File: src/rtl/rr_arbiter_lock.sv
// Round-robin arbiter with grant lock; ARB_TIMEOUT_EN adds a MAX_HOLD forced release with a TIMEOUT pulse.
// Latency: 1 clock from REQ to GNT; exactly one idle cycle between consecutive grants.
// Backpressure: the owner holds GNT until it sends DONE or drops REQ; other requesters wait.
module rr_arbiter_lock #(
  parameter int N        = 4,
  parameter int W        = 2,
  parameter int MAX_HOLD = 15
) (
  input  logic         CLK,
  input  logic         RESETN,
  input  logic [N-1:0] REQ,
  input  logic         DONE,
  output logic [N-1:0] GNT,
  output logic         BUSY,
  output logic [W-1:0] OWNER,
  output logic         TIMEOUT
);

  typedef enum logic {IDLE, GRANT} state_t;

  state_t       state_q;
  logic [W-1:0] ptr_q;

  logic [N-1:0] low_mask;
  logic [N-1:0] masked_req;
  logic [N-1:0] pick_src;
  logic [N-1:0] win_onehot;
  logic [W-1:0] win_idx;
  logic [W-1:0] owner_nxt;
  logic         normal_rel;
  logic         hold_limit;

  // Requests at or above PTR get first pick; fall back to the full vector to wrap around.
  always_comb begin
    low_mask = '0;
    for (int i = 0; i < N; i++) begin
      if (i < int'(ptr_q)) low_mask[i] = 1'b1;
    end
    masked_req = REQ & ~low_mask;
    pick_src   = (masked_req != '0) ? masked_req : REQ;
    win_onehot = pick_src & (~pick_src + N'(1));
    win_idx    = '0;
    for (int i = 0; i < N; i++) begin
      if (win_onehot[i]) win_idx = win_idx | W'(i);
    end
  end

  assign owner_nxt  = (OWNER == W'(N - 1)) ? '0 : OWNER + W'(1);
  assign normal_rel = DONE || !REQ[OWNER];

`ifdef ARB_TIMEOUT_EN
  logic [7:0] hcnt_q;
  logic       timeout_q;

  // hcnt_q counts completed grant cycles, so the limit is reached on cycle MAX_HOLD.
  assign hold_limit = (hcnt_q == 8'(MAX_HOLD - 1));
  assign TIMEOUT    = timeout_q;

  always_ff @(posedge CLK or negedge RESETN) begin
    if (!RESETN) begin
      hcnt_q    <= '0;
      timeout_q <= 1'b0;
    end else begin
      timeout_q <= 1'b0;
      if (state_q == IDLE) begin
        hcnt_q <= '0;
      end else if (normal_rel || hold_limit) begin
        hcnt_q    <= '0;
        timeout_q <= !normal_rel;
      end else begin
        hcnt_q <= hcnt_q + 8'd1;
      end
    end
  end
`else
  // MAX_HOLD only matters in the timeout build.
  logic unused_max_hold;
  assign unused_max_hold = ^MAX_HOLD;
  assign hold_limit      = 1'b0;
  assign TIMEOUT         = 1'b0;
`endif

  always_ff @(posedge CLK or negedge RESETN) begin
    if (!RESETN) begin
      state_q <= IDLE;
      ptr_q   <= '0;
      GNT     <= '0;
      BUSY    <= 1'b0;
      OWNER   <= '0;
    end else begin
      case (state_q)
        IDLE: begin
          if (REQ != '0) begin
            GNT     <= win_onehot;
            OWNER   <= win_idx;
            BUSY    <= 1'b1;
            state_q <= GRANT;
          end
        end
        GRANT: begin
          if (normal_rel || hold_limit) begin
            GNT     <= '0;
            BUSY    <= 1'b0;
            ptr_q   <= owner_nxt;
            state_q <= IDLE;
          end
        end
        default: state_q <= IDLE;
      endcase
    end
  end

endmodule
File: config.mk
export PLATFORM = asap7
export DESIGN_NAME = rr_arbiter_lock
export DESIGN_NICKNAME = d
export VERILOG_FILES = /design/src/rtl/rr_arbiter_lock.sv
export SDC_FILE = /design/constraint.sdc
export NUM_CORES = 1
export LEC_CHECK = 0
export BUFFER_PORTS_ARGS = -buffer_cell BUFx2_ASAP7_75t_R
export CORE_MARGIN = 1
export CORE_UTILIZATION = 45
export CORNER = BC
export DETAILED_ROUTE_END_ITERATION = 8
export PLACE_DENSITY = 0.72
export SYNTH_ARGS = -nofsm -noshare
export SYNTH_HDL_FRONTEND = slang
export SYNTH_SLANG_ARGS = --single-unit
File: constraint.sdc
# times in ps, capacitances in fF
create_clock -name CLK -period 210 [get_ports CLK]
set_clock_uncertainty 20 [all_clocks]
set_input_delay 21 -clock CLK [delete_from_list [all_inputs] [get_ports CLK]]
set_output_delay 21 -clock CLK [all_outputs]
set_load 2 [all_outputs]
Word level (Yosys, flattened, before mapping)
Index checks and enable logic that the tools add are counted.
Widths: inputs -> output; s select.
{ "word_totals": {"output_inout_bits": 8, "in_bits": 7, "elab_cells": 45, "ff_bits": 10} }
{ "op_classes": {"n_addsub": 2, "muxes": 19, "n_eq_ne": 3, "reduce_logical": 7, "n_lt_le_gt_ge": 4, "bitwise_logic": 5} }
{ "ops": {"columns": ["cell", "count"], "rows": [
  ["$mux 4", 3],
  ["$mux 1", 9],
  ["$and 4x4->4", 2],
  ["$pmux 4 s2", 1],
  ["$reduce_bool 4->1", 2],
  ["$mux 2", 3],
  ["$reduce_and 2->1", 3],
  ["$add 4x1->4 const B", 1],
  ["$lt 1x2->1 const A", 2],
  ["$not 3->4", 1],
  ["$not 4->4", 1],
  ["$pmux 1 s2", 2],
  ["$lt 2x3->1 const B", 1],
  ["$add 2x1->2 const B", 1],
  ["$bmux 1 s2", 1],
  ["$eq 2x2->1 const B", 1],
  ["$lt 2x2->1 const A", 1],
  ["$ne 2x1->1 const B", 1],
  ["$ne 2x2->1 const B", 1],
  ["$logic_not 1->1", 1],
  ["$logic_or 1x1->1", 1],
  ["$not 1->1", 1]
]} }

Depth between registers and ports, before layout
Gate-level depths: netlist of the first run.
{ "depth": {"depth_word": 12, "ltp_mapped": 7, "mapped_depth_nobuf": 5} }

Worst setup path before layout of the first run
No wires, ideal clock.
{ "synth_path": {"kind": "reg2reg", "start": "register OWNER[0]", "end": "register GNT[2]", "path_buffers": 1, "arrival_ps": 154.1, "path_stages_with_launch": 7, "setup_ps": 14.9, "slack_ps": 21.0, "t_required_ps": 175.1, "period_less_slack_ps": 189.0, "path_cell_list": "DFFASRHQNx1 -> INVx1 -> AO21x1 -> AO221x1 -> BUFx6f -> AND2x4 -> AO32x1"} }
{ "synth_between": {"elab_chain_len": 6} }
{ "synth_lines": {"columns": ["item", "line", "text"], "rows": [
  ["from (decl)", "15", "output logic [W-1:0] OWNER,"],
  ["from (signal assigned)", "95", "OWNER <= win_idx;"],
  ["$bmux 1 s2", "49", "assign normal_rel = DONE || !REQ[OWNER];"],
  ["$mux 1 (implied by the code)", "49", null],
  ["$logic_not 1->1", "49", null],
  ["$logic_or 1x1->1", "49", null],
  ["$ne 2x1->1 (no line)", null, null],
  ["$reduce_and 2->1 (no line)", null, null],
  ["to (signal assigned)", "94", "GNT <= win_onehot;"],
  ["to (decl)", "13", "output logic [N-1:0] GNT,"]
]} }
No other way between the ends. The select of a mux whose other input is x is not followed.
A chain may end at the register's enable or synchronous reset.

Worst setup path in the final report of the first run
Ends and elaborated chain as after synthesis.

==> results of run 1 <==
-- routing by layer --
layer,track usage,vias to the layer above
M2,0.127,374
M6,0,0
M7,0,-
M5,0.0318,0
M1,-,261
M4,0.0280,8
M3,0.102,46
-- synthesized netlist by cell type --
cell	n
AND2x2	4
AND2x4	1
AND4x1	1
AO211x2	1
AO21x1	7
AO221x1	2
AO22x1	1
AO31x2	1
AO32x1	3
AOI21x1	2
BUFx2	1
BUFx3	2
BUFx6f	2
DFFASRHQNx1	10
INVx1	10
NAND2x1	5
NOR2x1	2
OA21x2	3
OAI21x1	1
OAI22x1	1
OR2x2	1
OR3x1	1
OR4x1	1
TIEHIx1	1
TIELOx1	1
XOR2x2	1
-- stage by stage --
step | setup WS [ps] | util | cells
after floorplan | 21.0 | - | 75
after global placement | 16.4 | 0.567 | 116
after detailed placement | 13.9 | 0.567 | 116
after CTS | 11.1 | 0.593 | 123
after global routing | 4.27 | 0.593 | 123
final | 10.8 | 0.593 | 123
-- critical path, stage by stage (launching register included) --
cell and delay [ps]:
DFFASRHQNx1 52, INVx1 19, AO21x1 16, AO221x1 40
AND2x4 21, AO32x1 17
-- flip-flops by register name, summed over array words and instances (netlist names) --
name     cells
GNT          4
state_q      1
ptr_q        2
OWNER        2
BUSY         1
-- cell type report --
| cell class | instances | share of cell area |
|---|---|---|
| timing repair buffer | 18 | 0.115 |
| clock buffer | 3 | 0.0190 |
| tap | 32 | 0.0812 |
| sequential | 10 | 0.330 |
| tie | 11 | 0.0419 |
| multi-input combinational | 39 | 0.374 |
| inverter | 10 | 0.0381 |
-- how the worst max path moves through the flow --
stage	startpoint	to	slack [ps]	cells after the start
floorplan	OWNER[0]$_DFFE_PN0P_	GNT[2]$_DFFE_PN0P_	21	6
global placement	OWNER[0]$_DFFE_PN0P_	GNT[2]$_DFFE_PN0P_	16	5
detailed placement	OWNER[0]$_DFFE_PN0P_	GNT[2]$_DFFE_PN0P_	14	5
CTS	OWNER[0]$_DFFE_PN0P_	GNT[2]$_DFFE_PN0P_	11	5
global route	OWNER[0]$_DFFE_PN0P_	GNT[2]$_DFFE_PN0P_	4	5
finish	OWNER[0]$_DFFE_PN0P_	GNT[2]$_DFFE_PN0P_	11	5
-- power by group through the flow --
stage	combinational [mW]	sequential (mW)	clock (mW)
after floorplan	0.212	0.148	0
after CTS	0.243	0.154	0.0419
after detailed placement	0.241	0.155	0
after global routing	0.253	0.157	0.0454
after global placement	0.240	0.155	0
final	0.242	0.154	0.0418
-- cell families (layout without fill, tap and decap cells) --
family | Yosys count | count (layout) | share of synthesized area
buf+inv | 15 | 31 | 0.107
simple gates | 16 | 16 | 0.162
xor+xnor | 1 | 1 | 0.0175
flops | 10 | 10 | 0.414
other cells | 2 | 11 | 0.00955
compound gates | 22 | 22 | 0.290
-- timing repair --
action / 4_1_cts / 5_1_grt
gates resized for setup: 0 / 0
hold buffers: 4 / 0
hold endpoints to repair: 11 / 0
setup buffers: 0 / 0
==> flow_summary.json, run 1 <==
{
  "clkTransAtPathRegs_ps": 13,
  "die_area_sq_um": 42.4,
  "cp_data_required_time_ps": 205,
  "start_util": 0.473,
  "synth.top_cells.by_area": "DFFASRHQNx1 41%, AO21x1 6.7%, INVx1 4.8%, NAND2x1 4.8%, AND2x2 3.8%",
  "final_cell_mix": "20 x BUFx2, 10 x DFFASRHQNx1, 10 x TIEHIx1, 10 x INVx1, 7 x AO21x1",
  "yosysTopAreaCellShare": 0.414,
  "drive_gt1_frac": 0.363,
  "dr.first_iter.drc_count": 15,
  "multi_input_area_sq_um": 4.30,
  "synth_top_area_cell": "DFFASRHQNx1",
  "setup_tns_ps": 0,
  "numClockSinks": 10,
  "stdcell_area_sq_um": 11.5,
  "hold_path_end": "GNT[0]$_DFFE_PN0P_",
  "dp_hpwl_um": 132,
  "wl_m2_um": 66,
  "die_height_um": 6.51,
  "switching_power_uw": 174,
  "routed_wl_um": 169,
  "hold_viol_final": 0,
  "place.port_buffers": 13,
  "min_path_cells": 4,
  "reg2reg_slack_ps": 11,
  "slew_viol_final": 0,
  "regToRegEndpoint": "GNT[2]$_DFFE_PN0P_",
  "ys_warn_count": 1,
  "setup_viol": 0,
  "fmax_mhz": 5020,
  "period_share": 0.948,
  "m3_length_um": 75,
  "fin_crit_ps": 199,
  "netlist_area_sq_um": 9.16,
  "postSynthRegisterBits": 10,
  "min_path_type": "in2reg",
  "ir_drop_mv": 9.41,
  "worst_setup_path_end_kind": "flip-flop",
  "htreeDepth": 1,
  "clockBufferDepth": 2,
  "die_w_um": 6.51,
  "worstMarginPinSlew_ps": 49.2,
  "grt_pass1_wl_um": 300,
  "numCtsBuffers": 3,
  "r2r_cells": 5,
  "core_area_sq_um": 19.4,
  "rsz0062_at_grt": "false",
  "worst-setup-path-type": "reg2reg",
  "gp_congestion": 0.469,
  "num_rows": 16,
  "power_frac_seq": 0.352,
  "via_per_inst": 5.60,
  "relSlewSlack": 0.846,
  "cap_violations": 0,
  "internal-power_uw": 264,
  "grt_overflow": 0,
  "synth_cell_types": 26,
  "powerDensity_nw_per_um2": 38100,
  "sw_frac_of_total": 0.397,
  "clockPowerShare": 0.095,
  "drc": 0,
  "clockRootBuffer": "BUFx2",
  "syn_inst": 66,
  "worst_r2r_startpoint": "OWNER[0]$_DFFE_PN0P_",
  "grt_max_degree": 11,
  "drtAntennaViolNets": 0,
  "leakagePower_nw": 4.99,
  "cp_max_fo": 8,
  "cts_tree": "built",
  "outcome": "completed",
  "fillers": 115,
  "total_power_uw": 438,
  "insertion_delay_ps": 29,
  "routed.top_layer": "M5",
  "area_growth_syn_to_layout_pct": 25.5,
  "whs_ps": 0.548,
  "ios": 15,
  "first_pass_iters": 2,
  "wl_m4_um": 19,
  "wl_per_cell_um": 1.37,
  "cp.arrival_ps": 194,
  "grt_pass1_vias": 671,
  "hold_start": "REQ[0]",
  "dr_total_vias": 689,
  "place_area_sq_um": 11.0,
  "antenna_cells": 0,
  "regArea_sq_um": 3.79,
  "cp-start-kind": "flip-flop",
  "power_frac_comb": 0.553,
  "final_common_cell": "BUFx2",
  "ys_seq_area_frac": 0.414,
  "track_usage": 0.0580,
  "synth_area_per_cell_sq_um": 0.139,
  "nNetsFinal": 100
}
(Power assumes the default switching activity.)
==> inputs of run 2 (changes only) <==
--- a/config.mk
+++ b/config.mk
@@ -8,2 +8,3 @@
 export BUFFER_PORTS_ARGS = -buffer_cell BUFx2_ASAP7_75t_R
+export CAP_MARGIN = 5
 export CORE_MARGIN = 1
==> constraint.sdc (replaced) <==
# times in ps, capacitances in fF
create_clock -name CLK -period 210 [get_ports CLK]
set_clock_uncertainty 20 [all_clocks]
set_input_delay 31.5 -clock CLK [delete_from_list [all_inputs] [get_ports CLK]]
set_output_delay 31.5 -clock CLK [all_outputs]
set_load 2 [all_outputs]
==> run 2 against run 1 <==
  * Via count down 3.2%
  * Sequential power barely moved
  * Global-route usage fell by 0.66 points
  * Flip-flop and latch count unchanged
  * Critical path type unchanged
  * Highest routed layer unchanged
==> flow_summary.json, run 2 (synthesis results as in run 1) <==
{
  "min_path_type": "in2async",
  "worst-setup-path-type": "reg2reg",
  "cts_tree": "built",
  "dr.first_iter.drc_count": 13,
  "track_usage": 0.0514,
  "startpoint": "OWNER[0]$_DFFE_PN0P_",
  "period_share": 0.964,
  "wl_per_cell_um": 1.30,
  "gp_congestion": 0.478,
  "worstMarginPinSlew_ps": 49.0,
  "leakagePower_nw": 5.05,
  "grt_pass1_vias": 664,
  "via_per_inst": 5.47,
  "slew_viol_final": 0,
  "powerDensity_nw_per_um2": 39900,
  "core_area_sq_um": 19.4,
  "stdcell_area_sq_um": 11.5,
  "fmax_mhz": 4940,
  "clkTransAtPathRegs_ps": 14,
  "ios": 15,
  "relSlewSlack": 0.847,
  "drtAntennaViolNets": 0,
  "antenna_cells": 0,
  "numClockSinks": 10,
  "largest_register_ffs": 4,
  "insertion_delay_ps": 29,
  "reg2reg_slack_ps": 8,
  "numCtsBuffers": 3,
  "die_w_um": 6.51,
  "cp.arrival_ps": 198,
  "cp-start-kind": "flip-flop",
  "top_register": "GNT",
  "die_height_um": 6.51,
  "dr_total_vias": 667,
  "htreeDepth": 1,
  "area_growth_syn_to_layout_pct": 25.8,
  "cap_violations": 0,
  "place_area_sq_um": 11.0,
  "outcome": "completed",
  "final_util": 0.595,
  "ir_drop_mv": 10.3,
  "setup_tns_ps": 0,
  "cts_resized": 0,
  "grt_overflow": 0,
  "grt_max_degree": 11,
  "drc": 0,
  "cp_data_required_time_ps": 205,
  "first_pass_iters": 2,
  "place.port_buffers": 13,
  "start_util": 0.473,
  "largestRegisters": "GNT x4, OWNER x2, ptr_q x2",
  "final_common_cell": "BUFx2",
  "num_rows": 16,
  "fin_crit_ps": 202,
  "nNetsFinal": 98,
  "hold_viol_final": 0,
  "setup_viol": 0,
  "drive_gt1_frac": 0.356,
  "final_cell_mix": "18 x BUFx2, 10 x DFFASRHQNx1, 10 x TIEHIx1, 10 x INVx1, 7 x AO21x1",
  "cp_max_fo": 8,
  "routed_wl_um": 158,
  "rsz0062_at_grt": "false",
  "grt_pass1_wl_um": 274,
  "dp_hpwl_um": 131,
  "worst_setup_path_end_kind": "flip-flop",
  "clockBufferDepth": 2,
  "clockRootBuffer": "BUFx2",
  "worst_r2r_startpoint": "OWNER[0]$_DFFE_PN0P_",
  "die_area_sq_um": 42.4,
  "cts_setup_buffers": 0
}
[run 2: final cells by class]
cell class	instances	area, sq um
repair buffers	16	1.18
multi-input cells	39	4.30
flip-flops and latches	10	3.79
tie cells	11	0.481
inverters	10	0.437
fillers	117	7.84
well taps	32	0.933
clock buffers	4	0.394
[run 2: critical path, stage by stage, from the launching register on]
cell	delay, ps
DFFASRHQNx1	54
INVx1	19
AO21x1	16
AO221x1	39
AND2x4	21
AO32x1	18
[run 2: repair_timing]
action | 4_1_cts | 5_1_grt
setup endpoints to repair | 0 | 0
hold buffers | 2 | 0
hold endpoints to repair | 10 | 0
[run 2: path summary, 6_finish.rpt]
| check | endpoint | cells past startpoint |
|---|---|---|
| max in group asynchronous | GNT[3]$_DFFE_PN0P_ | 3 |
| min | ptr_q[0]$_DFFE_PN0P_ | 3 |
| min in group CLK | GNT[2]$_DFFE_PN0P_ | 2 |
| min reg2reg | GNT[0]$_DFFE_PN0P_ | 1 |
| max reg2reg | GNT[2]$_DFFE_PN0P_ | 5 |
| max | GNT[2]$_DFFE_PN0P_ | 5 |
[run 2: layer usage]
layer	up-vias	track usage	wire, um
M3	51	0.0965	68
M5	0	0.0297	8
M2	351	0.107	61
M1	258	-	-
M6	0	0	0
M4	7	0.0210	19
M7	-	0	0
[run 2: power breakdown]
part / switching (mW) / internal, mW
clock: 0.0248 / 0.0404
sequential: 0.0339 / 0.120
combinational: 0.116 / 0.124
total: 0.175 / 0.285
[run 2: stage by stage]
stage	cells	total power, mW	hold WS [ps]	worst slack [ps]
after floorplan	75	0.360	-5.40	21.0
after global placement	116	0.395	16.0	12.1
after detailed placement	116	0.396	16.3	10.6
after CTS	122	0.462	4.22	8.09
after global routing	122	0.476	4.79	2.13
final	122	0.460	4.34	7.64
==> inputs of run 3 (changes only) <==
ABC_AREA = 1   (was default)
BUFFER_PORTS_ARGS = -buffer_cell BUFx4_ASAP7_75t_R   (was -buffer_cell BUFx2_ASAP7_75t_R)
PLACE_DENSITY = 0.71   (was 0.72)
SETUP_SLACK_MARGIN = 10.0   (was default)
==> run 3 against run 2 <==
  * Power is 3.9% higher
  * First-iteration DRC count down 92%
  * Flip-flop and latch count stayed put
  * Sequential power rose by 6%
  * Clock power fell by 35%
  * Synthesized area increased by 5.9%
  * Via count increased by 2.5%
  * Setup slack better by 7.7 ps
  * Global-route usage rose by 0.089 points
  * Critical path type unchanged
==> flow_summary.json, run 3 <==
{
  "largestRegisters": "GNT x4, OWNER x2, ptr_q x2",
  "reg2reg_slack_ps": 15,
  "m3_length_um": 73,
  "dr.first_iter.drc_count": 1,
  "cts_resized": 0,
  "antenna_cells": 0,
  "final_common_cell": "NAND2x1",
  "drive_gt1_frac": 0.309,
  "gp_congestion": 0.479,
  "die_height_um": 6.64,
  "fin_crit_ps": 195,
  "start_util": 0.489,
  "yosysMostFrequentCell": "NAND2x1",
  "critPathMaxStageDelay_ps": 65,
  "cts_tree": "built",
  "fmax_mhz": 5140,
  "numClockSinks": 10,
  "via_per_inst": 5.30,
  "ir_drop_mv": 9.51,
  "area_growth_syn_to_layout_pct": 29.8,
  "synthArstFlopShare": 1.00,
  "wl_m2_um": 63,
  "sw_frac_of_total": 0.469,
  "numCtsBuffers": 3,
  "switching_power_uw": 224,
  "wl_per_cell_um": 1.24,
  "dr_total_vias": 684,
  "cp_data_required_time_ps": 205,
  "period_share": 0.927,
  "power_frac_seq": 0.344,
  "routed_wl_um": 160,
  "leakagePower_nw": 5.91,
  "track_usage": 0.0523,
  "min_path_type": "in2async",
  "worstMarginPinSlew_ps": 59.5,
  "grt_overflow": 0,
  "nNetsFinal": 106,
  "synth_area_per_cell_sq_um": 0.137,
  "hold_viol_final": 0,
  "slew_viol_final": 0,
  "grt_pass1_vias": 659,
  "insertion_delay_ps": 29,
  "cp-start-kind": "flip-flop",
  "ios": 15,
  "r2r_cells": 7,
  "regToRegEndpoint": "GNT[2]$_DFFE_PN0P_",
  "drc": 0,
  "ys_warn_count": 1,
  "final_util": 0.635,
  "power_frac_comb": 0.567,
  "htreeDepth": 1,
  "worst_r2r_startpoint": "OWNER[0]$_DFFE_PN0P_",
  "netlist_area_sq_um": 9.70,
  "powerDensity_nw_per_um2": 38000,
  "cp_max_fo": 6,
  "wl_m4_um": 10,
  "ys_seq_area_frac": 0.391,
  "cp.arrival_ps": 190,
  "rsz0062_at_grt": "false",
  "synth_top_area_cell": "DFFASRHQNx1",
  "final_cell_mix": "15 x NAND2x1, 13 x BUFx4, 12 x OAI21x1",
  "cap_violations": 0,
  "postSynthRegisterBits": 10,
  "clockPowerShare": 0.089,
  "clkTransAtPathRegs_ps": 14,
  "synth.top_cells.by_area": "DFFASRHQNx1 39%, OAI21x1 14%, NAND2x1 14%, AOI21x1 6.0%, NAND2x2 4.5%",
  "yosys-top-cells-count": "15 x NAND2x1, 12 x OAI21x1, 10 x DFFASRHQNx1",
  "setup_viol": 0,
  "setup_tns_ps": 0,
  "worst_setup_path_end_kind": "flip-flop",
  "place.port_buffers": 13,
  "relSlewSlack": 0.814,
  "core_area_sq_um": 19.8,
  "first_pass_iters": 2,
  "die_area_sq_um": 44.1,
  "grt_pass1_wl_um": 278,
  "num_rows": 16,
  "largest_register_ffs": 4,
  "die_w_um": 6.64,
  "worst-setup-path-type": "reg2reg",
  "drtAntennaViolNets": 0,
  "synth_cell_types": 20,
  "syn_inst": 71,
  "yosysTopAreaCellShare": 0.391,
  "dp_hpwl_um": 133,
  "grt_max_degree": 11,
  "path_cells": "INVx8 > NAND2x2 > NAND3x1 > INVx2 > OAI21x1 > NAND2x2 > OAI21x1",
  "top_register": "GNT",
  "internal-power_uw": 254,
  "cp_slowest_cell": "DFFASRHQNx1",
  "clockBufferDepth": 2,
  "synth_ff_type": "DFFASRHQNx1",
  "outcome": "completed",
  "clockRootBuffer": "BUFx2"
}
## run 3: changes by cell type after synthesis, sizes merged, moves of 3 or more
cell,before,now
AND2,5,1
AO21,7,0
AOI21,2,5
OAI21,1,12
BUF,5,2
NAND2,5,18
AO32,3,0
## run 3: routing by layer
| layer | track usage | part of all wire | vias up |
|---|---|---|---|
| M1 | - | - | 262 |
| M2 | 0.112 | 0.39 | 359 |
| M3 | 0.0943 | 0.46 | 47 |
| M4 | 0.0186 | 0.063 | 16 |
| M5 | 0.0351 | 0.075 | 0 |
| M6 | 0 | 0 | 0 |
| M7 | 0 | 0 | - |
## run 3: kinds of logic (layout without fill, tap and decap cells)
| logic type | after synthesis | after routing | synth area share |
|---|---|---|---|
| XOR/XNOR | 1 | 1 | 0.0165 |
| AO/OA/AOI/OAI | 19 | 19 | 0.239 |
| AND/OR/NAND/NOR | 25 | 25 | 0.254 |
| other | 2 | 11 | 0.00902 |
| buffers and inverters | 14 | 31 | 0.0902 |
| flip-flops | 10 | 10 | 0.391 |
## run 3: power by group through the flow
stage / clock [mW] / combinational, mW / sequential [mW]
floorplan: 0 / 0.221 / 0.154
global placement: 0 / 0.271 / 0.166
detailed placement: 0 / 0.272 / 0.166
CTS: 0.0430 / 0.273 / 0.165
global route: 0.0454 / 0.284 / 0.167
finish: 0.0425 / 0.271 / 0.164
## run 3: timing repair
action | CTS | global route
hold endpoints to repair | 10 | 0
hold buffers | 2 | 0
setup buffers | 0 | 0
endpoints found under the setup margin | 0 | 0
## run 3: cell type report
class                           count  area, sq um
Clock buffer                        3        0.219
Timing Repair Buffer               16         1.56
Tap cell                           32        0.933
Multi-Input combinational cell     45         4.94
Fill cell                         105         7.25
Sequential cell                    10         3.79
Inverter                           12        0.656
Tie cell                           11        0.481
## run 3: worst max path at each step
stage / start / to / depth (start not counted)
floorplan: ptr_q[1]$_DFFE_PN0P_ / OWNER[0]$_DFFE_PN0P_ / 6
global placement: OWNER[0]$_DFFE_PN0P_ / BUSY$_DFFE_PN0P_ / 7
detailed placement: OWNER[0]$_DFFE_PN0P_ / GNT[2]$_DFFE_PN0P_ / 7
CTS: OWNER[0]$_DFFE_PN0P_ / GNT[2]$_DFFE_PN0P_ / 7
global route: OWNER[0]$_DFFE_PN0P_ / GNT[2]$_DFFE_PN0P_ / 7
finish: OWNER[0]$_DFFE_PN0P_ / GNT[2]$_DFFE_PN0P_ / 7
## run 3: stage by stage
| stage | worst slack, ps | power, mW | hold slack (ps) | cells | instance area (sq um) |
|---|---|---|---|---|---|
| global placement | 20.0 | 0.437 | 18.5 | 124 | 12.2 |
| finish | 15.3 | 0.478 | 8.40 | 129 | 12.6 |
| CTS | 16.1 | 0.480 | 8.87 | 129 | 12.6 |
| global route | 10.6 | 0.496 | 9.53 | 129 | 12.6 |
| detailed placement | 18.4 | 0.438 | 18.2 | 124 | 12.2 |
| floorplan | 32.5 | 0.375 | -5.40 | 80 | 10.1 |
## run 3: critical path: cells and delay by family (launching register included)
| kind | cells | cell delay [ps] |
|---|---|---|
| flip-flops | 1 | 65 |
| AND/OR/NAND/NOR | 3 | 36 |
| AO/OA/AOI/OAI | 2 | 38 |
| buffers and inverters | 2 | 19 |
